## src/rtl/cpu_pkg.sv

```systemverilog
// Shared CPU front-end types: instruction width, opcode constants, fetch entry.
// Latency: n/a (types and constants only).
// Backpressure: n/a.
package cpu_pkg;

    localparam int INSTR_W = 16;
    localparam int PC_W    = 16;

    localparam logic [3:0] OP_NOOP  = 4'h0;
    localparam logic [3:0] OP_JUMP  = 4'hA;
    localparam logic [3:0] OP_CJUMP = 4'hC;
    localparam logic [3:0] OP_HALT  = 4'hF;

    // One buffered fetch result: the instruction word and the PC it came from.
    typedef struct packed {
        logic [INSTR_W-1:0] instr;
        logic [PC_W-1:0]    pc;
    } fetch_entry_t;

endpackage

```

## src/rtl/fetch_queue_if.sv

```systemverilog
// Fetch-to-decode handshake bundle: head instruction, its PC, valid/ready, halt.
// Latency: n/a (wires only).
// Backpressure: decoder holds out_ready low to stall; fetch keeps the head stable.
interface fetch_queue_if
    import cpu_pkg::*;
#(
    parameter int ADDR_W = 16
);
    logic               out_valid;
    logic [INSTR_W-1:0] out_instr;
    logic [ADDR_W-1:0]  out_pc;
    logic               out_ready;
    logic               halt_in;

    // master = fetch stage, slave = decoder
    modport master (
        output out_valid, out_instr, out_pc,
        input  out_ready, halt_in
    );

    modport slave (
        input  out_valid, out_instr, out_pc,
        output out_ready, halt_in
    );
endinterface

```

## src/rtl/sync_fifo.sv

```systemverilog
// Small synchronous FIFO with flush and occupancy count, head read straight from storage.
// Latency: a push is visible at the head the cycle after it is written.
// Backpressure: push into a full FIFO is dropped unless a pop happens in the same cycle.
//   Ports: clk, rst_n (sync, active-low), push/push_dat, pop, flush, head_dat, count.
module sync_fifo #(
    parameter type T      = logic [7:0],
    parameter int  DEPTH  = 4,
    localparam int CNT_W  = $clog2(DEPTH + 1)
) (
    input  logic             clk,
    input  logic             rst_n,
    input  logic             push,
    input  T                 push_dat,
    input  logic             pop,
    input  logic             flush,
    output T                 head_dat,
    output logic [CNT_W-1:0] count
);
    localparam int PTR_W = $clog2(DEPTH);

    T                 mem_q [DEPTH];
    T                 mem_d [DEPTH];
    logic [PTR_W-1:0] wr_ptr_q, wr_ptr_d;
    logic [PTR_W-1:0] rd_ptr_q, rd_ptr_d;
    logic [CNT_W-1:0] count_q, count_d;
    logic             do_push;
    logic             do_pop;

    always_comb begin
        mem_d    = mem_q;
        wr_ptr_d = wr_ptr_q;
        rd_ptr_d = rd_ptr_q;
        count_d  = count_q;
        do_pop   = pop && (count_q != '0);
        do_push  = push && ((count_q != CNT_W'(DEPTH)) || do_pop);

        if (flush) begin
            // Storage is left alone; only the bookkeeping is cleared.
            wr_ptr_d = '0;
            rd_ptr_d = '0;
            count_d  = '0;
        end else begin
            if (do_push) begin
                mem_d[wr_ptr_q] = push_dat;
                wr_ptr_d        = wr_ptr_q + PTR_W'(1);
            end
            if (do_pop) begin
                rd_ptr_d = rd_ptr_q + PTR_W'(1);
            end
            if (do_push && !do_pop) begin
                count_d = count_q + CNT_W'(1);
            end else if (do_pop && !do_push) begin
                count_d = count_q - CNT_W'(1);
            end
        end
    end

    always_ff @(posedge clk) begin
        if (!rst_n) begin
            for (int i = 0; i < DEPTH; i++) begin
                mem_q[i] <= '0;
            end
            wr_ptr_q <= '0;
            rd_ptr_q <= '0;
            count_q  <= '0;
        end else begin
            mem_q    <= mem_d;
            wr_ptr_q <= wr_ptr_d;
            rd_ptr_q <= rd_ptr_d;
            count_q  <= count_d;
        end
    end

    assign head_dat = mem_q[rd_ptr_q];
    assign count    = count_q;

endmodule

```

## src/rtl/fetch_queue.sv

```systemverilog
// Instruction fetch: issues ROM word reads, buffers {instr, pc} and feeds decode.
// Latency: request to out_valid is 2 cycles; one instruction per cycle sustained.
// Backpressure: requests issue only while buffered + in-flight < DEPTH, so pushes never overflow.
//   Ports: clk, rst_n (sync, active-low); imem_req/imem_addr/imem_rdata to the ROM;
//   dec (fetch_queue_if.master) to decode; redirect_valid/redirect_pc; halted status.
module fetch_queue
    import cpu_pkg::*;
#(
    parameter int ADDR_W = 16,
    parameter int DEPTH  = 4
) (
    input  logic               clk,
    input  logic               rst_n,
    output logic               imem_req,
    output logic [ADDR_W-1:0]  imem_addr,
    input  logic [INSTR_W-1:0] imem_rdata,
    fetch_queue_if.master      dec,
    input  logic               redirect_valid,
    input  logic [ADDR_W-1:0]  redirect_pc,
    output logic               halted
);
    localparam int CNT_W = $clog2(DEPTH + 1);

    logic [ADDR_W-1:0] pc_q, pc_d;
    logic [ADDR_W-1:0] req_pc_q, req_pc_d;
    logic              inflight_q, inflight_d;
    logic              halted_q, halted_d;

    logic [CNT_W-1:0]  occ;
    logic [CNT_W:0]    used;
    logic              credit_ok;
    logic              pop;
    logic              halt_pop;
    logic              push;
    logic              flush;
    fetch_entry_t      push_entry;
    fetch_entry_t      head_entry;

    always_comb begin
        // The in-flight slot counts against space before its data arrives.
        used       = {1'b0, occ} + (CNT_W + 1)'(inflight_q);
        credit_ok  = used < (CNT_W + 1)'(DEPTH);
        imem_req   = rst_n && !halted_q && !redirect_valid && credit_ok;
        imem_addr  = imem_req ? pc_q : '0;

        pop        = dec.out_valid && dec.out_ready;
        // A redirect in the same cycle overrides the halt.
        halt_pop   = pop && dec.halt_in && !redirect_valid;
        // Responses arriving during a flush, or after a halt, belong to a dead stream.
        push       = inflight_q && !redirect_valid && !halt_pop && !halted_q;
        flush      = redirect_valid || halt_pop;

        push_entry.instr = imem_rdata;
        push_entry.pc    = req_pc_q;

        pc_d       = pc_q;
        req_pc_d   = req_pc_q;
        inflight_d = imem_req;
        halted_d   = halted_q;

        if (imem_req) begin
            req_pc_d = pc_q;
        end
        if (redirect_valid) begin
            pc_d     = redirect_pc;
            halted_d = 1'b0;
        end else begin
            if (imem_req) begin
                pc_d = pc_q + ADDR_W'(1);
            end
            if (halt_pop) begin
                halted_d = 1'b1;
            end
        end
    end

    always_ff @(posedge clk) begin
        if (!rst_n) begin
            pc_q       <= '0;
            req_pc_q   <= '0;
            inflight_q <= 1'b0;
            halted_q   <= 1'b0;
        end else begin
            pc_q       <= pc_d;
            req_pc_q   <= req_pc_d;
            inflight_q <= inflight_d;
            halted_q   <= halted_d;
        end
    end

    sync_fifo #(
        .T     (fetch_entry_t),
        .DEPTH (DEPTH)
    ) u_buf (
        .clk      (clk),
        .rst_n    (rst_n),
        .push     (push),
        .push_dat (push_entry),
        .pop      (pop),
        .flush    (flush),
        .head_dat (head_entry),
        .count    (occ)
    );

    assign dec.out_valid = (occ != '0);
    assign dec.out_instr = head_entry.instr;
    assign dec.out_pc    = head_entry.pc;
    assign halted        = halted_q;

endmodule

```

## src/flat_wrapper.sv

```systemverilog
// flat-port wrapper written by rule: the top's interface ports become plain ports
module fetch_queue_flat import cpu_pkg::*;
#(
    parameter int ADDR_W = 16,
    parameter int DEPTH  = 4
)
  (clk, rst_n, imem_req, imem_addr, imem_rdata, redirect_valid, redirect_pc, halted, dec_out_valid, dec_out_instr, dec_out_pc, dec_out_ready, dec_halt_in);
  fetch_queue_if #(.ADDR_W(ADDR_W)) dec_i ();
  input  logic clk;
  input  logic rst_n;
  output logic imem_req;
  output logic [ADDR_W-1:0] imem_addr;
  input  logic [INSTR_W-1:0] imem_rdata;
  input  logic redirect_valid;
  input  logic [ADDR_W-1:0] redirect_pc;
  output logic halted;
  output wire logic [$bits(dec_i.out_valid)-1:0] dec_out_valid;
  output wire logic [$bits(dec_i.out_instr)-1:0] dec_out_instr;
  output wire logic [$bits(dec_i.out_pc)-1:0] dec_out_pc;
  input wire logic [$bits(dec_i.out_ready)-1:0] dec_out_ready;
  input wire logic [$bits(dec_i.halt_in)-1:0] dec_halt_in;
  assign dec_out_valid = dec_i.out_valid;
  assign dec_out_instr = dec_i.out_instr;
  assign dec_out_pc = dec_i.out_pc;
  assign dec_i.out_ready = dec_out_ready;
  assign dec_i.halt_in = dec_halt_in;
  fetch_queue #(.ADDR_W(ADDR_W), .DEPTH(DEPTH)) u_core (.clk(clk), .rst_n(rst_n), .imem_req(imem_req), .imem_addr(imem_addr), .imem_rdata(imem_rdata), .dec(dec_i), .redirect_valid(redirect_valid), .redirect_pc(redirect_pc), .halted(halted));
endmodule
```

## config.mk

```make
export PLATFORM = asap7
export DESIGN_NAME = fetch_queue_flat
export DESIGN_NICKNAME = d
export VERILOG_FILES = /design/src/rtl/cpu_pkg.sv /design/src/rtl/fetch_queue_if.sv /design/src/rtl/sync_fifo.sv /design/src/rtl/fetch_queue.sv /design/src/flat_wrapper.sv
export SDC_FILE = /design/constraint.sdc
export NUM_CORES = 1
export LEC_CHECK = 0
export BUFFER_PORTS_ARGS = -buffer_cell BUFx2_ASAP7_75t_R
export CAP_MARGIN = 30
export CORE_ASPECT_RATIO = 0.9
export CORE_MARGIN = 2.5
export CORE_UTILIZATION = 45
export CORNER = TC
export DETAILED_ROUTE_END_ITERATION = 7
export GPL_TIMING_DRIVEN = 1
export HOLD_SLACK_MARGIN = 12.0
export MAX_ROUTING_LAYER = M5
export PLACE_DENSITY = 0.72
export REMOVE_ABC_BUFFERS = 1
export SLEW_MARGIN = 5
export SYNTH_ARGS = -nofsm -noshare
export SYNTH_HDL_FRONTEND = slang
export SYNTH_SLANG_ARGS = --single-unit
```

## constraint.sdc

```tcl
# times in ps, capacitances in fF
create_clock -name clk -period 330 [get_ports clk]
set_clock_uncertainty 10 [all_clocks]
set_input_delay 66 -clock clk [delete_from_list [all_inputs] [get_ports clk]]
set_output_delay 66 -clock clk [all_outputs]
set_load 10 [all_outputs]
```

==> impl_metrics.env, run 1 <==
export IMPL_worst_path_buf_inv=3
export IMPL_drt_initial_drc_count=165
export IMPL_hp_class="input pin to register"
export IMPL_fillerInstances=1282
export IMPL_synth_comb_area_leader="compound AO/OA/AOI/OAI gates"
export IMPL_slew_headroom=0.589
export IMPL_ctsRootBufferMaster="BUFx4"
export IMPL_die_y_um=20.5
export IMPL_overflow=0
export IMPL_tritoncts="built"
export IMPL_multi_input_area_um2=59.9
export IMPL_rr_endpoint="u_core.u_buf.mem_q[117]$_SDFFE_PN0P_"
export IMPL_route_m3_wl_mm=1.24
export IMPL_period_needed_ps=389
export IMPL_synth_compound_area_frac=0.273
export IMPL_vias_per_cell=7.39
export IMPL_arrival_ps=313
export IMPL_finalCoreUtilization=0.557
export IMPL_drc_errors=0
export IMPL_clockBufferDepth=2
export IMPL_area_growth_pct=20.2
export IMPL_slowest_stage="DFFHQNx3"
export IMPL_yosysTopAreaCell="DFFHQNx1"
export IMPL_track_usage=0.0910
export IMPL_final_nets=1103
export IMPL_cp_max_fo=8
export IMPL_finalPower_mw=1.37
export IMPL_wl_m2_mm=1.12
export IMPL_final_max_slew_viol_count=0
export IMPL_critPathRequiredTime_ps=254
export IMPL_grt_pass1_vias=7593
export IMPL_grt_max_degree=61
export IMPL_powerDensity_nw_per_um2=9500
export IMPL_io_buffers=87
export IMPL_finalHoldViolations=0
export IMPL_wl_mm=2.71
export IMPL_layout_drive_gt1_share=0.432
export IMPL_yosys_area_share_adder=0
export IMPL_syn_area_um2=120
export IMPL_grt_busiest_layer="M2"
export IMPL_numCtsBuffers=17
export IMPL_yosys_area_share_simple=0.214
export IMPL_grt_pass1_wl_mm=4.07
export IMPL_synth_xor_area_frac=0.00400
export IMPL_power_leakage_nw=160
export IMPL_yosysUniqueCellTypes=30
export IMPL_fin_crit_sh=1.18
export IMPL_clk_latency_ps=86
export IMPL_start_kind="register"
export IMPL_gr_usage_m2=0.170
export IMPL_hp_start="rst_n"
export IMPL_path_clk_slew_ps=16
export IMPL_hold_depth=4
export IMPL_status="complete, but fails checks"
export IMPL_grt_util_m4=0.0272
export IMPL_drtAntennaViolNets=0
export IMPL_worstRegToRegCells=7
export IMPL_netlist_instances=939
export IMPL_setup_slack_ps=-59.0
export IMPL_synthArstFlopShare=0
export IMPL_hold_slack_ps=16.7
export IMPL_grt_m3_usage=0.130
export IMPL_initial_core_util=0.463
export IMPL_timing_fmax_ghz=2.57
export IMPL_hold_end="u_core.pc_q[5]$_SDFFE_PN0P_"
export IMPL_ys_seq_area_frac=0.410
export IMPL_antenna_cells=0
export IMPL_path_class="register to output pin"
export IMPL_detail_route_wl_per_cell_um=2.28
export IMPL_worst_ir_drop_vdd_mv=3.58
export IMPL_critPathMaxStageDelay_ps=72
export IMPL_cts_htree_levels=4
export IMPL_synth_area_leaders="DFFHQNx1, OA211x2, NAND2x1"
export IMPL_rsz0062_at_grt="yes"
export IMPL_path_cells="BUFx12f > BUFx12f > NAND2x1 > OA211x2 > AO21x1 > BUFx6f"
export IMPL_row_count=56
export IMPL_synth_top_area_share=0.410
export IMPL_reg2reg_from="u_core.u_buf.count[1]$_SDFFE_PP0P_"
export IMPL_place_detailed_hpwl_mm=1.69
export IMPL_m4_length_um=302
export IMPL_io_pins=88
export IMPL_drv_cap=0
export IMPL_vias=8791
export IMPL_cp_top_family="buffers and inverters"
export IMPL_end_kind="output pin"
export IMPL_gp_congestion=0.564
export IMPL_ys_warn_count=1
export IMPL_synth_main_ff_cell="DFFHQNx1"
export IMPL_syn_avg_cell_area_um2=0.128
export IMPL_cpMostUsedCell="BUFx12f"
export IMPL_tightest_slew_ps=132
export IMPL_clock_sinks=169
export IMPL_drt_pass1_iter_count=3
export IMPL_reg2reg_setup_slack_ps=-0.2
export IMPL_violations="negative setup slack"
export IMPL_ys_seq_elements=169
export IMPL_core_area_um2=260
export IMPL_setup_violations=50
export IMPL_dieArea_um2=456
export IMPL_regArea_um2=49.3
export IMPL_die_x_um=22.2
==> cells in the final DEF (no fill, tap or decap), types with 11 or more instances in the layout <==
cell,Yosys,routed
AO32x1,11,11
AO21x1,69,68
BUFx6f,12,61
BUFx10,0,18
OA211x2,165,165
BUFx3,14,42
NAND2x1,170,164
AND2x2,20,19
OA21x2,31,31
NOR2x1,57,50
DFFHQNx1,169,168
INVx1,95,94
AOI21x1,12,12
BUFx12f,2,11
BUFx2,53,68
==> worst max path at each step <==
stage / cells after the start / startpoint / slack, ps / endpoint
after floorplan: 2 / u_core.u_buf.rd_ptr_q[0]$_SDFFE_PP0P_ / -358 / dec_out_instr[0]
after global placement: 6 / rst_n / -1 / imem_addr[15]
after detailed placement: 6 / rst_n / -5 / imem_addr[11]
after CTS: 6 / u_core.u_buf.rd_ptr_q[0]$_SDFFE_PP0P_ / -59 / dec_out_instr[10]
after global routing: 5 / u_core.u_buf.count[1]$_SDFFE_PP0P_ / -71 / imem_addr[10]
final: 6 / u_core.u_buf.rd_ptr_q[0]$_SDFFE_PP0P_ / -59 / dec_out_pc[1]
==> stage by stage <==
stage	setup slack, ps	cells	TNS, ps	instance area (um^2)
after floorplan	-358	856	-34607	113
after global placement	-1.35	1101	-4.48	127
after detailed placement	-5.19	1101	-34.8	127
after CTS	-58.6	1178	-2647	143
after global routing	-71.3	1189	-3205	145
final	-59.0	1189	-2588	145
==> registers in the layout (all words and copies together), names as in the netlist <==
name	cells
u_core.halted	1
u_core.inflight_q	1
u_core.pc_q	16
u_core.req_pc_q	16
u_core.u_buf.count	3
u_core.u_buf.mem_q	128
u_core.u_buf.rd_ptr_q	2
u_core.u_buf.wr_ptr_q	2
==> routing by layer <==
metal	vias to the layer above	part of all wire
M1	3449	-
M2	4781	0.41
M3	507	0.46
M4	54	0.11
M5	0	0.018
M6	0	0
M7	-	0
==> area by class of cell <==
type                    instances  share of cell area
clock inverters                 9             0.00898
well taps                     112              0.0226
flip-flops and latches        169               0.341
repair buffers                191               0.150
inverters                      97              0.0300
multi-input cells             590               0.415
clock buffers                  21              0.0332
==> power breakdown <==
| part | internal [mW] | switching, mW | total, mW |
|---|---|---|---|
| Sequential | 0.624 | 0.0123 | 0.636 |
| Combinational | 0.0748 | 0.0908 | 0.166 |
| Clock | 0.323 | 0.248 | 0.571 |
==> cells in the mapped netlist, drive strengths merged (9+ instances only) <==
| master | n |
|---|---|
| OR3 | 10 |
| OA21 | 31 |
| OAI21 | 9 |
| NAND2 | 170 |
| AO21 | 69 |
| INV | 97 |
| AOI21 | 12 |
| AO32 | 11 |
| BUF | 83 |
| NOR2 | 59 |
| OA211 | 165 |
| AND2 | 20 |
| DFFHQN | 169 |
==> kinds of logic after synthesis <==
family                 count (synthesis)
buffers and inverters                180
flip-flops                           169
AND/OR/NAND/NOR                      285
AO/OA/AOI/OAI                        302
XOR/XNOR                               3
==> tightest hold or removal path, delay by kind of cell <==
| family | cells | cell delay (ps) |
|---|---|---|
| buffers and inverters | 3 | 48 |
| AND/OR/NAND/NOR | 1 | 10 |
==> timing repair <==
item	CTS	global route
pin swaps	2	8
cloned	6	5
setup buffers	15	2
resized for setup	178	24
endpoints found under the hold margin	74	5
hold buffers	26	5
setup endpoints to repair	50	96
Note: power is estimated with default switching activity, not from simulation.
==> run 2, diff against run 1 <==
- BUFFER_PORTS_ARGS: -buffer_cell BUFx2_ASAP7_75t_R -> not set
- DONT_BUFFER_PORTS: not set -> 1
- PLACE_DENSITY: 0.72 -> 0.69
==> run 2 against run 1 <==
Against the previous run: die area did not move; sequential share of layout area rose by 0.56 points; critical path depth did not move; fmax fell by 0.34%; sequential cell count did not move; the flow still finishes with violations (negative setup slack); critical path type unchanged; clock-buffer cell count rose by 6; non-clock buffer count fell by 10; core utilization fell by 0.89 points; register-to-register slack improved by 5 ps.
==> impl_metrics.env, run 2 (same netlist as run 1, synthesis figures left out) <==
export IMPL_slew_headroom=0.544
export IMPL_gp_congestion=0.583
export IMPL_place_detailed_hpwl_mm=1.61
export IMPL_regArea_um2=49.3
export IMPL_numCtsBuffers=17
export IMPL_start_kind="register"
export IMPL_fillerInstances=1333
export IMPL_violations="negative setup slack"
export IMPL_ctsRootBufferMaster="BUFx4"
export IMPL_die_x_um=22.2
export IMPL_setup_slack_ps=-60.3
export IMPL_hold_slack_ps=16.2
export IMPL_largest_reg_flops=128
export IMPL_worstSetupStartpoint="u_core.u_buf.rd_ptr_q[0]$_SDFFE_PP0P_"
export IMPL_layout_commonest_cell="DFFHQNx1"
export IMPL_clk_latency_ps=85
export IMPL_route_m3_wl_mm=1.23
export IMPL_track_usage=0.0892
export IMPL_die_y_um=20.5
export IMPL_arrival_ps=314
export IMPL_grt_max_degree=47
export IMPL_hp_start="redirect_valid"
export IMPL_layout_drive_gt1_share=0.430
export IMPL_tightest_slew_ps=146
export IMPL_end_kind="output pin"
export IMPL_fin_cells=1179
export IMPL_finalCoreUtilization=0.548
export IMPL_reg2reg_from="u_core.u_buf.count[0]$_SDFFE_PP0P_"
export IMPL_finalHoldViolations=0
export IMPL_final_max_slew_viol_count=0
export IMPL_timing_fmax_ghz=2.56
export IMPL_drv_cap=0
export IMPL_vias_per_cell=7.35
export IMPL_area_growth_pct=18.3
export IMPL_initial_core_util=0.463
export IMPL_io_pins=88
export IMPL_worst_ir_drop_vdd_mv=3.12
export IMPL_status="complete, but fails checks"
export IMPL_drt_initial_drc_count=248
export IMPL_cts_htree_levels=4
export IMPL_tritoncts="built"
export IMPL_top_regs="u_core.u_buf.mem_q x128, u_core.pc_q x16, u_core.req_pc_q x16"
export IMPL_cp_max_fo=15
export IMPL_path_clk_slew_ps=17
export IMPL_path_class="register to output pin"
export IMPL_setup_violations=49
export IMPL_multi_input_area_um2=60.1
export IMPL_pre_cts_ws_ps=-5.88
export IMPL_stdcell_area_um2=142
export IMPL_drtAntennaViolNets=0
export IMPL_grt_pass1_wl_mm=4.01
export IMPL_critPathRequiredTime_ps=254
export IMPL_m4_length_um=302
export IMPL_rsz0062_at_grt="yes"
export IMPL_fin_crit_sh=1.18
export IMPL_io_buffers=0
export IMPL_layout_common_cells="DFFHQNx1, NAND2x1, OA211x2, INVx1, BUFx2"
export IMPL_tns_ps=-2670
export IMPL_drt_pass1_iter_count=4
export IMPL_dieArea_um2=456
export IMPL_antenna_cells=0
export IMPL_final_nets=1093
export IMPL_row_count=56
export IMPL_vias=8669
export IMPL_max_flop_register="u_core.u_buf.mem_q"
export IMPL_overflow=0
export IMPL_period_needed_ps=390
export IMPL_dpl_instance_area_um2=127
export IMPL_finalPower_mw=1.35
export IMPL_wl_m2_mm=1.10
export IMPL_drc_errors=0
export IMPL_clockBufferDepth=2
export IMPL_post_place_cells=1054
export IMPL_powerDensity_nw_per_um2=9460
export IMPL_grt_pass1_vias=7529
export IMPL_power_leakage_nw=155
export IMPL_wl_mm=2.69
export IMPL_core_area_um2=260
export IMPL_detail_route_wl_per_cell_um=2.28
export IMPL_hp_class="input pin to register"
export IMPL_clock_sinks=169
## run 2: cell types whose count changed in the layout (fill, tap and decap cells not counted), moves of 2 or more
| cell | delta |
|---|---|
| BUFx10 | +4 |
| CKINVDCx5p33 | -2 |
| NOR2x1 | -5 |
| INVx5 | -2 |
| NOR2x2 | +5 |
| BUFx12f | -8 |
| BUFx2 | +13 |
| BUFx3 | -15 |
| BUFx4f | +3 |
## run 2: layout make-up
type	count	area share
timing repair buffer	181	0.139
clock buffer	27	0.0364
tap	112	0.0230
clock inverter	3	0.00185
inverter	97	0.0302
sequential	169	0.347
multi-input combinational	590	0.423
## run 2: worst max-delay path, stage by stage, from the launching register on
cell and delay [ps]:
DFFHQNx3 75, BUFx4f 27, BUFx12f 21, NAND2x1 10, OA211x2 35, AO21x1 30
BUFx6f 27
## run 2: path summary, 6_finish.rpt
path | end | cells after the start | slack (ps)
setup / recovery | dec_out_pc[6] | 6 | -60
setup reg to reg | u_core.u_buf.mem_q[77]$_SDFFE_PN0P_ | 7 | 5
hold reg to reg | u_core.u_buf.wr_ptr_q[1]$_SDFFE_PP0P_ | 2 | 62
hold / removal | u_core.pc_q[11]$_SDFFE_PN0P_ | 3 | 16
## run 2: routing by layer
layer,GRT usage,share of wire,vias to the layer above
M7,-,0,-
M6,-,0,0
M5,0.0126,0.023,0
M4,0.0295,0.11,54
M3,0.127,0.46,487
M2,0.165,0.41,4699
M1,-,-,3429
## run 2: report_power, final
group | leakage (nW) | internal (mW) | switching (mW)
logic | 110 | 0.0723 | 0.0885
clock network | 7.93 | 0.324 | 0.223
registers | 37.3 | 0.625 | 0.0122
## run 2: timing repair
| item | CTS | global route |
|---|---|---|
| endpoints found under the hold margin | 97 | 3 |
| hold buffers | 75 | 2 |
| cloned | 1 | 7 |
| resized for setup | 16 | 37 |
| setup buffers | 5 | 5 |
| endpoints found under the setup margin | 49 | 150 |
| pin swaps | 2 | 4 |
==> run 3, diff against run 2 <==
- CELL_PAD_IN_SITES_DETAIL_PLACEMENT: not set -> 1
- CELL_PAD_IN_SITES_GLOBAL_PLACEMENT: not set -> 1
- PLACE_DENSITY: 0.69 -> 0.84
- clock period: 330 -> 320 ps (I/O delays scaled with it)
==> run 3 against run 2 <==
Against the previous run: the flow still finishes with violations (negative setup slack); critical path depth shrank 1; sequential cell count is the same; clock-buffer cell count down 3; core utilization increased by 6.1 points; register-to-register slack worse by 23 ps; sequential power is 3% higher; non-clock buffer count rose by 65; routed wire length is 46% higher; first-iteration DRC count decreased by 8.1%; via count up 14%; die area did not move; clock power increased by 12%; largest power group unchanged.
==> impl_metrics.env, run 3 (same netlist as run 1, synthesis figures left out) <==
export IMPL_p_switching_mw=0.384
export IMPL_antenna_cells=0
export IMPL_multi_input_area_um2=62.3
export IMPL_setup_slack_ps=-74.9
export IMPL_wl_m2_mm=1.31
export IMPL_finalHoldViolations=0
export IMPL_stdcell_area_um2=158
export IMPL_layout_drive_gt1_share=0.498
export IMPL_grt_max_degree=97
export IMPL_switching_share=0.262
export IMPL_hp_class="input pin to register"
export IMPL_layout_commonest_cell="DFFHQNx1"
export IMPL_io_pins=88
export IMPL_grt_pass1_vias=8597
export IMPL_largest_reg_flops=128
export IMPL_top_regs="u_core.u_buf.mem_q x128, u_core.pc_q x16, u_core.req_pc_q x16"
export IMPL_violations="negative setup slack"
export IMPL_numCtsBuffers=17
export IMPL_rr_endpoint="u_core.u_buf.mem_q[42]$_SDFFE_PN0P_"
export IMPL_track_usage=0.109
export IMPL_reg2reg_setup_slack_ps=-18
export IMPL_hp_start="imem_rdata[15]"
export IMPL_worst_ir_drop_vdd_mv=3.50
export IMPL_reg2reg_from="u_core.u_buf.count[0]$_SDFFE_PP0P_"
export IMPL_drv_cap=0
export IMPL_dpl_instance_area_um2=128
export IMPL_timing_fmax_ghz=2.53
export IMPL_finalCoreUtilization=0.609
export IMPL_detail_route_wl_per_cell_um=3.16
export IMPL_ctsRootBufferMaster="BUFx4"
export IMPL_hold_depth=3
export IMPL_final_nets=1158
export IMPL_seqPwrFrac=0.448
export IMPL_m4_length_um=450
export IMPL_drt_pass1_iter_count=4
export IMPL_pwr_share_clk=0.418
export IMPL_worstRegToRegCells=9
export IMPL_place_detailed_hpwl_mm=1.76
export IMPL_grt_util_m4=0.0316
export IMPL_io_buffers=0
export IMPL_dieArea_um2=456
export IMPL_cp_max_fo=7
export IMPL_arrival_ps=321
export IMPL_power_leakage_nw=195
export IMPL_area_growth_pct=31.5
export IMPL_drtAntennaViolNets=0
export IMPL_drc_errors=0
export IMPL_overflow=0
export IMPL_final_max_slew_viol_count=0
export IMPL_combPwrFrac=0.134
export IMPL_slew_headroom=0.359
export IMPL_cts_htree_levels=4
export IMPL_internal_power_mw=1.08
export IMPL_hold_end="u_core.u_buf.mem_q[95]$_SDFFE_PN0P_"
export IMPL_die_x_um=22.2
export IMPL_pre_cts_ws_ps=-13.9
export IMPL_clockBufferDepth=2
export IMPL_regArea_um2=49.3
export IMPL_gr_usage_m2=0.176
export IMPL_max_flop_register="u_core.u_buf.mem_q"
export IMPL_clock_sinks=169
export IMPL_fillerInstances=1713
export IMPL_powerDensity_nw_per_um2=9250
export IMPL_path_clk_slew_ps=18
export IMPL_period_needed_ps=395
export IMPL_fin_crit_sh=1.23
export IMPL_setup_violations=141
export IMPL_critPathRequiredTime_ps=246
export IMPL_initial_core_util=0.463
export IMPL_drt_initial_drc_count=228
export IMPL_wl_mm=3.93
export IMPL_grt_m3_usage=0.179
export IMPL_core_area_um2=260
export IMPL_row_count=56
export IMPL_path_class="register to output pin"
export IMPL_clk_latency_ps=88
export IMPL_start_kind="register"
export IMPL_status="complete, but fails checks"
export IMPL_die_y_um=20.5
export IMPL_vias=9849
export IMPL_layout_common_cells="DFFHQNx1, OA211x2, NAND2x1, INVx1, BUFx6f"
export IMPL_tightest_slew_ps=205
export IMPL_gp_congestion=0.586
export IMPL_route_m3_wl_mm=2.07
export IMPL_grt_busiest_layer="M3"
export IMPL_rsz0062_at_grt="yes"
export IMPL_end_kind="output pin"
export IMPL_vias_per_cell=7.90
export IMPL_tritoncts="built"
export IMPL_finalPower_mw=1.46
export IMPL_grt_pass1_wl_mm=4.80
==> run 3: cell count changes in the layout (fill, tap and decap cells not counted), moves of 5 or more <==
cell     delta
BUFx12f    +22
BUFx16f     +5
BUFx2       -9
BUFx3      +15
BUFx6f     +23
NAND2x1    -39
NAND2x2    +39
==> run 3: what timing repair did <==
| item | CTS | global route |
|---|---|---|
| hold buffers | 75 | 0 |
| endpoints found under the hold margin | 107 | 0 |
| cloned | 10 | 34 |
| setup buffers | 8 | 31 |
| setup endpoints to repair | 66 | 191 |
| pin swaps | 4 | 19 |
==> run 3: power by group through the flow <==
| stage | combinational, mW | clock [mW] | sequential, mW |
|---|---|---|---|
| 2_1_floorplan | 0.0950 | 0 | 0.679 |
| 3_3_place_gp | 0.136 | 0 | 0.676 |
| 3_5_place_dp | 0.137 | 0 | 0.676 |
| 4_1_cts | 0.174 | 0.606 | 0.655 |
| 5_1_grt | 0.201 | 0.629 | 0.654 |
| 6_report | 0.195 | 0.612 | 0.655 |
==> run 3: layout make-up <==
type,count,share of cell area
clock buffers,24,0.0322
clock inverters,8,0.00756
inverters,97,0.0278
multi-input cells,590,0.394
flip-flops and latches,169,0.312
well taps,112,0.0207
repair buffers,246,0.206
==> run 3: layer usage <==
metal  part of all wire  vias to the layer above
M3                 0.53                      658
M1                    -                     3561
M2                 0.33                     5556
M5                0.025                        0
M7                    0                        -
M6                    0                        0
M4                 0.11                       74
==> run 3: critical path: stages (launching register included) <==
cell	delay, ps
DFFHQNx3	81
BUFx6f	31
BUFx24	29
OA211x2	35
AO21x1	26
BUFx6f	24
==> run 3: how the worst max path moves through the flow <==
stage                                               start          endpoint  slack [ps]  cells after the start
floorplan           u_core.u_buf.rd_ptr_q[0]$_SDFFE_PP0P_  dec_out_instr[0]        -366                      2
global placement                                    rst_n     imem_addr[15]         -17                      5
detailed placement                                  rst_n     imem_addr[15]         -14                      5
CTS                    u_core.u_buf.count[0]$_SDFFE_PP0P_      imem_addr[6]         -72                      5
global route        u_core.u_buf.rd_ptr_q[0]$_SDFFE_PP0P_     dec_out_pc[8]         -89                      5
finish              u_core.u_buf.rd_ptr_q[0]$_SDFFE_PP0P_     dec_out_pc[8]         -75                      5
==> run 3: metrics by stage <==
stage,cells,hold slack (ps),TNS (ps)
final,1246,17.3,-4081
after detailed placement,1058,62.7,-241
after CTS,1183,13.7,-3327
after floorplan,856,57.1,-36629
after global routing,1246,12.4,-5235
after global placement,1058,61.7,-271
